**src/rtl/ex_mem_stage.sv**
```systemverilog
// EX/MEM pipeline register with condition-flag derivation and the architectural flags register.
// Define EX_MEM_FLAG_BYPASS_EN to expose next-cycle flags combinationally on the flags output.
module ex_mem_stage #(
  parameter int WIDTH    = 64,
  parameter int REG_BITS = 5
) (
  input  logic                clk,
  input  logic                reset,
  input  logic                ex_valid,
  input  logic [WIDTH-1:0]    alu_result,
  input  logic                alu_co,
  input  logic                alu_ci_msb,
  input  logic [2:0]          alu_sel,
  input  logic                set_flags,
  input  logic [REG_BITS-1:0] ex_rd,
  input  logic                ex_reg_write,
  input  logic                ex_mem_read,
  input  logic                ex_mem_write,
  input  logic [WIDTH-1:0]    ex_store_data,
  input  logic                stall,
  input  logic                flush,
  output logic                mem_valid,
  output logic [WIDTH-1:0]    mem_alu_result,
  output logic [WIDTH-1:0]    mem_store_data,
  output logic [REG_BITS-1:0] mem_rd,
  output logic                mem_reg_write,
  output logic                mem_mem_read,
  output logic                mem_mem_write,
  output logic [3:0]          flags
);

  logic                valid_d, valid_q;
  logic [WIDTH-1:0]    result_d, result_q;
  logic [WIDTH-1:0]    store_d, store_q;
  logic [REG_BITS-1:0] rd_d, rd_q;
  logic                reg_write_d, reg_write_q;
  logic                mem_read_d, mem_read_q;
  logic                mem_write_d, mem_write_q;
  logic [3:0]          flags_d, flags_q;

  logic [3:0] flags_new;
  logic       arith_sel, legal_sel, flag_en;

  // Flags are {N, Z, C, V}; C/V only carry meaning for add/sub.
  always_comb begin
    arith_sel    = (alu_sel == 3'b010) || (alu_sel == 3'b011);
    legal_sel    = (alu_sel != 3'b001) && (alu_sel != 3'b111);
    flags_new[3] = alu_result[WIDTH-1];
    flags_new[2] = (alu_result == '0);
    flags_new[1] = arith_sel & alu_co;
    flags_new[0] = arith_sel & (alu_co ^ alu_ci_msb);
    flag_en      = ex_valid & set_flags & ~stall & ~flush & legal_sel;
    flags_d      = flag_en ? flags_new : flags_q;
  end

  always_comb begin
    valid_d     = valid_q;
    result_d    = result_q;
    store_d     = store_q;
    rd_d        = rd_q;
    reg_write_d = reg_write_q;
    mem_read_d  = mem_read_q;
    mem_write_d = mem_write_q;
    if (!stall) begin
      if (flush) begin
        valid_d     = 1'b0;
        result_d    = '0;
        store_d     = '0;
        rd_d        = '0;
        reg_write_d = 1'b0;
        mem_read_d  = 1'b0;
        mem_write_d = 1'b0;
      end else begin
        // Data fields load even for a non-valid slot; only controls are masked.
        valid_d     = ex_valid;
        result_d    = alu_result;
        store_d     = ex_store_data;
        rd_d        = ex_rd;
        reg_write_d = ex_valid & ex_reg_write;
        mem_read_d  = ex_valid & ex_mem_read;
        mem_write_d = ex_valid & ex_mem_write;
      end
    end
  end

  always_ff @(posedge clk) begin
    if (!reset) begin
      valid_q     <= 1'b0;
      result_q    <= '0;
      store_q     <= '0;
      rd_q        <= '0;
      reg_write_q <= 1'b0;
      mem_read_q  <= 1'b0;
      mem_write_q <= 1'b0;
      flags_q     <= 4'b0000;
    end else begin
      valid_q     <= valid_d;
      result_q    <= result_d;
      store_q     <= store_d;
      rd_q        <= rd_d;
      reg_write_q <= reg_write_d;
      mem_read_q  <= mem_read_d;
      mem_write_q <= mem_write_d;
      flags_q     <= flags_d;
    end
  end

  assign mem_valid      = valid_q;
  assign mem_alu_result = result_q;
  assign mem_store_data = store_q;
  assign mem_rd         = rd_q;
  assign mem_reg_write  = reg_write_q;
  assign mem_mem_read   = mem_read_q;
  assign mem_mem_write  = mem_write_q;

`ifdef EX_MEM_FLAG_BYPASS_EN
  // Lets a branch right behind a flag setter resolve without a bubble.
  assign flags = flags_d;
`else
  assign flags = flags_q;
`endif

endmodule

```
**config.mk**
```make
export PLATFORM = ihp-sg13g2
export DESIGN_NAME = ex_mem_stage
export DESIGN_NICKNAME = d
export VERILOG_FILES = /design/src/rtl/ex_mem_stage.sv
export SDC_FILE = /design/constraint.sdc
export NUM_CORES = 1
export LEC_CHECK = 0
export ABC_AREA = 0
export BUFFER_PORTS_ARGS = -buffer_cell sg13g2_buf_2
export CELL_PAD_IN_SITES_DETAIL_PLACEMENT = 0
export CELL_PAD_IN_SITES_GLOBAL_PLACEMENT = 1
export CORE_MARGIN = 22
export CORE_UTILIZATION = 41
export CTS_BUF_LIST = sg13g2_buf_8
export DETAILED_ROUTE_END_ITERATION = 8
export PLACE_DENSITY = 0.86
export SLEW_MARGIN = 20
export SYNTH_ARGS = -nofsm -noshare
export SYNTH_HDL_FRONTEND = slang
export SYNTH_SLANG_ARGS = --single-unit
```
**constraint.sdc**
```tcl
create_clock -name clk -period 1.59 [get_ports clk]
set_input_delay 0 -clock clk [delete_from_list [all_inputs] [get_ports clk]]
set_output_delay 0 -clock clk [all_outputs]
set_load 0.01 [all_outputs]
```
==> results of run 1 <==
-- worst max-delay path, stage by stage --
cell	delay (ps)
dlygate4sd3_1	370
buf_2	100
buf_1	140
nor3_1	290
nand3_1	150
dlygate4sd3_1	420
a21oi_1	80
-- cell families after synthesis --
group	count (synthesis)
flip-flops	141
buffers and inverters	50
other	1
XOR/XNOR	2
AO/OA/AOI/OAI	145
AND/OR/NAND/NOR	178
-- through the flow --
stage	total power [mW]	hold WS (ps)	std cells
6_report	9.22	23.0	1179
5_1_grt	9.50	22.3	1179
4_1_cts	9.22	4.42	1179
3_5_place_dp	5.59	187	968
3_3_place_gp	5.58	179	968
2_1_floorplan	5.27	86.5	657
-- layout by cell type (no fill, tap or decap) --
| master | n |
|---|---|
| nor3_1 | 3 |
| buf_2 | 296 |
| nor4_1 | 10 |
| inv_1 | 17 |
| buf_8 | 49 |
| nand2b_1 | 1 |
| xnor2_1 | 1 |
| tiehi | 141 |
| nand3b_1 | 1 |
| nor2b_2 | 1 |
| nand2_1 | 3 |
| buf_4 | 1 |
| nand4_1 | 4 |
| dfrbpq_1 | 141 |
| a22oi_1 | 134 |
| xor2_1 | 1 |
| o21ai_1 | 6 |
| a21oi_1 | 5 |
| nor2b_1 | 4 |
| or4_1 | 2 |
| and2_1 | 3 |
| buf_1 | 60 |
| nand3_1 | 3 |
| dlygate4sd3_1 | 149 |
| nor2_1 | 138 |
| nor4_2 | 5 |
-- area by class of cell --
type | count | area [um^2]
fillers | 1066 | 6820
inverters | 4 | 21.8
clock inverters | 13 | 70.8
multi-input cells | 325 | 3050
repair buffers | 506 | 5570
tie cells | 141 | 1020
flip-flops and latches | 141 | 6910
clock buffers | 49 | 1160
-- path summary, 6_finish.rpt --
check | from | end | slack, ps | cells after the start
max | stall | flags[1] | 220 | 7
min | ex_valid | mem_reg_write | 20 | 4
max reg2reg | mem_valid | mem_valid | 730 | 4
min reg2reg | flags[0] | flags[0] | 300 | 2
-- state kept, by name (all words and copies together), names as in the netlist --
signal / count
mem_store_data: 64
mem_rd: 5
mem_mem_read: 1
flags: 4
mem_mem_write: 1
mem_alu_result: 64
mem_reg_write: 1
mem_valid: 1
-- per-layer routing --
layer	global-route usage (%)	up-vias
Metal5	0.0587	-
Metal4	0.534	6
Metal3	16.5	170
Metal2	27.5	2843
Metal1	-	3172
-- power by group through the flow --
stage          clock, mW  combinational [mW]  sequential (mW)
3_3_place_gp           0               0.547             5.04
5_1_grt             3.62               0.865             5.01
6_report            3.41               0.799             5.00
4_1_cts             3.45               0.775             5.00
3_5_place_dp           0               0.550             5.04
2_1_floorplan          0               0.214             5.05
==> run metrics, run 1 <==
Power Density 518 mW/mm^2; die area 0.0412 mm^2; synth cell count leaders 141 x dfrbpq_1, 138 x nor2_1, 134 x a22oi_1; area leader, netlist dfrbpq_1; number of setup buffers added after CTS 0; syn_area_per_cell 20.1 um^2; crit path DAT 1550 ps; DP Area 0.0141 mm^2; core area 0.0246 mm^2; via/cell ratio 5.25; Crit. End Element flop; Final GP Congestion 0.615; H-tree depth 5; Post-layout nets 1315; Seq pwr share 54.3%; Wirelength per Cell 28.6 um; Metal4 routed WL 1210 um; post-synth top area share 66.6%; post-synthesis mux area share 0%; P&R area growth vs syn 71.6%; RSZ-0062 raised after global routing false; transition time of the tightest slew-check pin 296 ps; Die X-Extent 203 um; Sw Ratio 16.8%; Top FF cell, synth dfrbpq_1; violated checks fanout limit; number of max-cap violations 0; Ys Warns 1; Initial Utilization 42.1%; post-synthesis simple-gate area fraction 14.1%; Fin. Hold Viols 0; largest family of logic cells by synthesized area compound AO/OA/AOI/OAI gates; initial antenna violation count 0; worst skew pair latency 300 ps; worst setup margin 220 ps; n_taps 0; VDD IR-drop max 13.1 mV; DRC violations left 0; Fin Clk Skew 0 ps; Root Buffer buf_8; Setup Viol. Count Final 0; status finished with violations; max-fanout violation count 1; antenna-violating nets left 0; P_leak 585 nW; Slew headroom 88.2%; Antenna diodes 0; worst endpoint required time 1770 ps; Net Switching 1.55 mW; Initial DRT Pass Iterations 5; GRT overflow 0; Clk pwr share 37.0%; I/O Pins 288; post-CTS resize count 0; Metal3 wire len 14400 um; setup_tns 0 ps; crit path kind input port to flop; Synth area leaders dfrbpq_1 67%, a22oi_1 14%, nor2_1 9.7%; Syn Inst Count 517; Finished Cell Area 0.0178 mm^2; gr usage total 10.8%; clock transition at the registers of the reported paths 30 ps; number of global-route vias before repair 6519; Gate power share 8.7%; IO buf count 287; DP HPWL 24000 um; Iter 0 DRT Violations 377; Rows 41; Finished Core Util 72.3%; pre-CTS setup slack 500 ps; post-synthesis xor/xnor area fraction 0.280%; Seq/Total Area, Yosys 66.6%; total CTS buffers 49; DR vias 6191; Seq cells post-synth 141; crit path launch type input port; Compound-Gate Fraction of Synth Area 15.0%; synthesized area 0.0104 mm^2; CTS tree done; DR top layer Metal5; share of layout cells above drive strength 1 29.9%; Pint 7.66 mW; # hold bufs at CTS 149; Final Max Slew Viols 0; Metal2 WL 18100 um; first-pass GRT wire length 49600 um; Final period util 86.2%; Netlist cell types 24; CTS Buffer Depth 3; Die Height 203 um; Max FO, Critical Path 8; worst min path class input port to flop; largest net degree at the start of global routing 17; most common cell in the synthesized netlist dfrbpq_1; total length of routed wires 33800 um; Tmin final 1370 ps; clock sinks 141; fmax 730 MHz
(Power assumes the default switching activity.)
==> inputs of run 2 (changes only) <==
--- a/config.mk
+++ b/config.mk
@@ -14,6 +14,7 @@
 export CTS_BUF_LIST = sg13g2_buf_8
 export DETAILED_ROUTE_END_ITERATION = 8
 export PLACE_DENSITY = 0.86
+export RECOVER_POWER = 100
 export SLEW_MARGIN = 20
 export SYNTH_ARGS = -nofsm -noshare
 export SYNTH_HDL_FRONTEND = slang
==> run 2 against run 1 <==
Compared with the run above: the run still ends with fanout limit unresolved; critical endpoint unchanged; largest cell class unchanged; register-to-register slack about the same; cell count unchanged; clock power about the same; hold slack got worse by 4.8 ps.
==> run metrics, run 2 (synthesis gave the netlist of run 1 again) <==
Iter 0 DRT Violations 374; Initial Utilization 42.1%; Finished Core Util 71.2%; first-pass GRT wire length 49600 um; VDD IR-drop max 16.4 mV; H-tree depth 5; commonest cells after routing, fill and taps aside 212 x buf_1, 149 x dlygate4sd3_1, 145 x buf_2, 141 x dfrbpq_1, 141 x tiehi; number of setup buffers added after CTS 0; max-fanout violation count 1; Tmin final 1420 ps; CP cell instances dlygate4sd3_1, buf_1, buf_1, nor3_1, nand3_1, dlygate4sd3_1, a21oi_1; Crit. End Element flop; number of global-route vias before repair 6519; share of layout cells above drive strength 1 17.0%; Final Max Slew Viols 0; DR vias 6240; Rows 41; setup_tns 0 ps; Root Buffer buf_8; Fin Clk Skew 0 ps; Final GP Congestion 0.615; violated checks fanout limit; multi-input gate area in the final layout 0.00305 mm^2; n_taps 0; total length of routed wires 33700 um; # hold bufs at CTS 149; worst endpoint required time 1760 ps; Wirelength per Cell 28.6 um; DRC violations left 0; Fillers 1165; crit path launch type input port; CTS tree done; Initial DRT Pass Iterations 4; Final period util 89.1%; Worst path slowest cell dlygate4sd3_1; core area 0.0246 mm^2; Post-layout nets 1315; P_leak 576 nW; most common cell after layout, fill and taps aside buf_1; Die X-Extent 203 um; gr usage total 10.8%; status finished with violations; Antenna diodes 0; total CTS buffers 49; Fin. Hold Viols 0; via/cell ratio 5.29; GRT overflow 0; Power Density 524 mW/mm^2; worst min path class input port to flop; number of max-cap violations 0; clock sinks 141; RSZ-0062 raised after global routing false; Metal4 routed WL 1220 um; I/O Pins 288; post-CTS resize count 0; Metal3 wire len 14500 um; transition time of the tightest slew-check pin 300 ps; worst skew pair latency 300 ps; P&R area growth vs syn 68.9%; crit path kind input port to flop; fmax 706 MHz; Setup Viol. Count Final 0; Slew headroom 88.0%; antenna-violating nets left 0; IO buf count 287; largest net degree at the start of global routing 17; Max FO, Critical Path 8; clock transition at the registers of the reported paths 30 ps; slowest stage delay, CP 420 ps; CTS Buffer Depth 3; FF/Latch Area 0.00691 mm^2; die area 0.0412 mm^2; crit path DAT 1590 ps; DP HPWL 24000 um; Die Height 203 um; initial antenna violation count 0; Metal2 WL 17900 um
-- run 2: cell types whose count changed in the layout (fill, tap and decap cells not counted) --
cell	change
buf_1	+152
buf_2	-151
buf_4	-1
-- run 2: power breakdown --
group          total (mW)  internal [mW]  switching (mW)
clock network        3.41           2.28            1.13
logic               0.772          0.402           0.370
registers            5.00           4.96          0.0424
total                9.18           7.64            1.55
-- run 2: worst paths after layout --
check | slack (ps) | endpoint | from | cells past startpoint
hold reg to reg | 300 | flags[0] | flags[0] | 2
setup reg to reg | 730 | mem_valid | mem_valid | 4
setup / recovery | 170 | flags[1] | stall | 7
hold / removal | 20 | mem_mem_read | ex_valid | 4
-- run 2: layout make-up --
cell class                      instances  share of cell area, %
Multi-Input combinational cell        325                   17.4
Inverter                                4                  0.124
Clock buffer                           49                   6.60
Tie cell                              141                   5.84
Clock inverter                         13                  0.404
Timing Repair Buffer                  506                   30.2
Sequential cell                       141                   39.4
-- run 2: layer usage --
metal   GRT usage [%]  part of all wire (%)
Metal5         0.0587                  0.15
Metal4          0.534                   3.6
Metal2           27.5                    53
Metal3           16.5                    43
-- run 2: stage by stage --
step	setup WS, ps	instance area [um^2]	std cells	power [mW]	hold WS [ps]
after floorplan	931	11400	657	5.27	86.5
after global placement	547	14100	968	5.58	179
after global routing	61.1	17500	1179	9.47	22.3
after CTS	278	17800	1179	9.22	4.42
after detailed placement	500	14100	968	5.59	187
final	173	17500	1179	9.18	18.2
-- run 2: worst max-delay path: cells and delay by family --
kind	cells	cell delay (ps)
AND/OR/NAND/NOR	2	440
buffers and inverters	4	1070
AO/OA/AOI/OAI	1	80
==> inputs of run 3 (changes only) <==
--- a/config.mk
+++ b/config.mk
@@ -6,14 +6,14 @@
 export NUM_CORES = 1
 export LEC_CHECK = 0
 export ABC_AREA = 0
-export BUFFER_PORTS_ARGS = -buffer_cell sg13g2_buf_2
 export CELL_PAD_IN_SITES_DETAIL_PLACEMENT = 0
 export CELL_PAD_IN_SITES_GLOBAL_PLACEMENT = 1
 export CORE_MARGIN = 22
-export CORE_UTILIZATION = 41
+export CORE_UTILIZATION = 52
 export CTS_BUF_LIST = sg13g2_buf_8
 export DETAILED_ROUTE_END_ITERATION = 8
-export PLACE_DENSITY = 0.86
+export DONT_BUFFER_PORTS = 1
+export PLACE_DENSITY = 0.85
 export RECOVER_POWER = 100
 export SLEW_MARGIN = 20
 export SYNTH_ARGS = -nofsm -noshare
==> run 3 against run 2 <==
Compared with the run above: clock-buffer cell count unchanged; combinational power decreased by 7.5%; hold slack got worse by 120 ps; the flow finishes with violations (hold timing, fanout limit); global-route usage increased by 0.92 points; highest routed layer unchanged; routed wire length increased by 12%; cell area decreased by 3.8%; sequential cell count unchanged.
==> run metrics, run 3 (synthesis gave the netlist of run 1 again) <==
Clk pwr share 37.7%; R2R cell count 3; Final period util 87.3%; total length of routed wires 37700 um; Setup Viol. Count Final 0; CP startpoint alu_result[63]; setup_tns 0 ps; Metal2 WL 19700 um; Worst path slowest cell dlygate4sd3_1; max-fanout violation count 1; antenna-violating nets left 0; share of layout cells above drive strength 1 5.49%; Die X-Extent 185 um; Root Buffer buf_8; post-CTS resize count 0; Tmin final 1390 ps; buffers and inverters on the worst path 4; number of global-route vias before repair 5263; P_leak 365 nW; Iter 0 DRT Violations 689; Initial Utilization 52.6%; Net Switching 1.60 mW; Post-layout nets 1119; RSZ-0062 raised after global routing false; Power Density 550 mW/mm^2; violated checks hold timing, fanout limit; DRC violations left 0; number of max-cap violations 0; I/O Pins 288; total power 9.27 mW; Fin. Hold Viols 28; VDD IR-drop max 7.05 mV; Antenna diodes 0; Critical Path Sink mem_alu_result[63]; clock sinks 141; Die Height 185 um; via/cell ratio 6.46; Fin Clk Skew 0 ps; Metal4 routed WL 3420 um; clock transition at the registers of the reported paths 30 ps; CTS tree done; GRT overflow 0; DP HPWL 21200 um; commonest cells after routing, fill and taps aside 261 x dlygate4sd3_1, 141 x dfrbpq_1, 141 x tiehi, 138 x nor2_1, 134 x a22oi_1; P&R area growth vs syn 62.4%; gr usage total 11.7%; largest net degree at the start of global routing 147; core area 0.0197 mm^2; Final Max Slew Viols 0; Gate power share 7.7%; CP cell instances dlygate4sd3_1, inv_1, nor3_1, dlygate4sd3_1, a21oi_1, dlygate4sd3_1, nor2_1; setup slack, reg-to-reg 560 ps; Fillers 561; Rows 37; worst skew pair latency 300 ps; n_taps 0; total CTS buffers 49; WHS -107 ps; worst endpoint required time 1740 ps; slowest stage delay, CP 410 ps; initial antenna violation count 0; IO buf count 0; Slew headroom 85.9%; transition time of the tightest slew-check pin 353 ps; CP top delay family buffers and inverters; DR vias 6347; fmax 720 MHz; Pint 7.67 mW; critical path depth 7; most common cell after layout, fill and taps aside dlygate4sd3_1; multi-input gate area in the final layout 0.00305 mm^2; Initial DRT Pass Iterations 4; Crit. End Element flop; crit path kind input port to flop; H-tree depth 5; Metal3 wire len 14500 um; crit path launch type input port; status finished with violations; Wirelength per Cell 38.3 um; Seq pwr share 54.6%; Final GP Congestion 0.611; CTS Buffer Depth 3; worst min path class input port to flop; Max FO, Critical Path 3; first-pass GRT wire length 43800 um; FF/Latch Area 0.00691 mm^2; die area 0.0343 mm^2; Sw Ratio 17.3%; reg2reg start mem_alu_result[37]; most used cell, CP dlygate4sd3_1; FF-to-FF End mem_alu_result[37]; crit path DAT 1540 ps
## run 3: changes by cell type in the layout (fill, tap and decap cells not counted)
cell	change
nor2b_2	-1
buf_2	-145
dlygate4sd3_1	+112
buf_1	-163
nor2b_1	+1
## run 3: worst reg2reg max path: stages (launching register included)
cell and delay (ps):
dfrbpq_1 240, a22oi_1 90, dlygate4sd3_1 410, nor2_1 140
## run 3: layer usage
| layer | global-route usage, % | share of wire (%) | up-vias |
|---|---|---|---|
| Metal4 | 0.519 | 9.1 | 4 |
| Metal2 | 32.0 | 52 | 3131 |
| Metal5 | 0 | 0.056 | - |
| Metal1 | - | - | 2771 |
| Metal3 | 16.4 | 39 | 441 |
## run 3: timing repair
item	in CTS	in global routing
setup buffers	0	0
hold buffers	146	115
hold endpoints to repair	141	68
## run 3: layout make-up
type | instances | area share (%)
inverters | 4 | 0.129
clock buffers | 49 | 6.86
repair buffers | 310 | 27.4
multi-input cells | 325 | 18.1
tie cells | 141 | 6.07
flip-flops and latches | 141 | 41.0
clock inverters | 13 | 0.420
## run 3: worst min path at each step
stage                     startpoint                  to  slack, ps  depth (start not counted)
after global placement         reset           mem_valid         90                          1
after global routing           stall  mem_alu_result[60]        -90                          2
after detailed placement       reset           mem_valid         90                          1
after floorplan                reset           mem_valid         90                          1
final                          stall   mem_alu_result[7]       -110                          2
after CTS                      flush  mem_alu_result[52]       -170                          3
## run 3: power groups by stage
| stage | Combinational (mW) | Sequential (mW) | Clock (mW) |
|---|---|---|---|
| global route | 0.756 | 5.07 | 3.65 |
| floorplan | 0.214 | 5.05 | 0 |
| CTS | 0.463 | 5.06 | 3.44 |
| finish | 0.714 | 5.06 | 3.49 |
| detailed placement | 0.231 | 5.10 | 0 |
| global placement | 0.220 | 5.09 | 0 |
## run 3: metrics by stage
stage / setup slack, ps / cells / util [%] / cell area [um^2] / hold WS (ps)
after floorplan: 931 / 657 / - / 11400 / 86.5
after global routing: 104 / 983 / 85.4 / 16800 / -90.2
after global placement: 633 / 658 / 57.5 / 11400 / 88.9
after detailed placement: 553 / 660 / 57.6 / 11400 / 93.3
after CTS: 491 / 868 / 75.9 / 15000 / -174
final: 202 / 983 / 85.4 / 16800 / -107
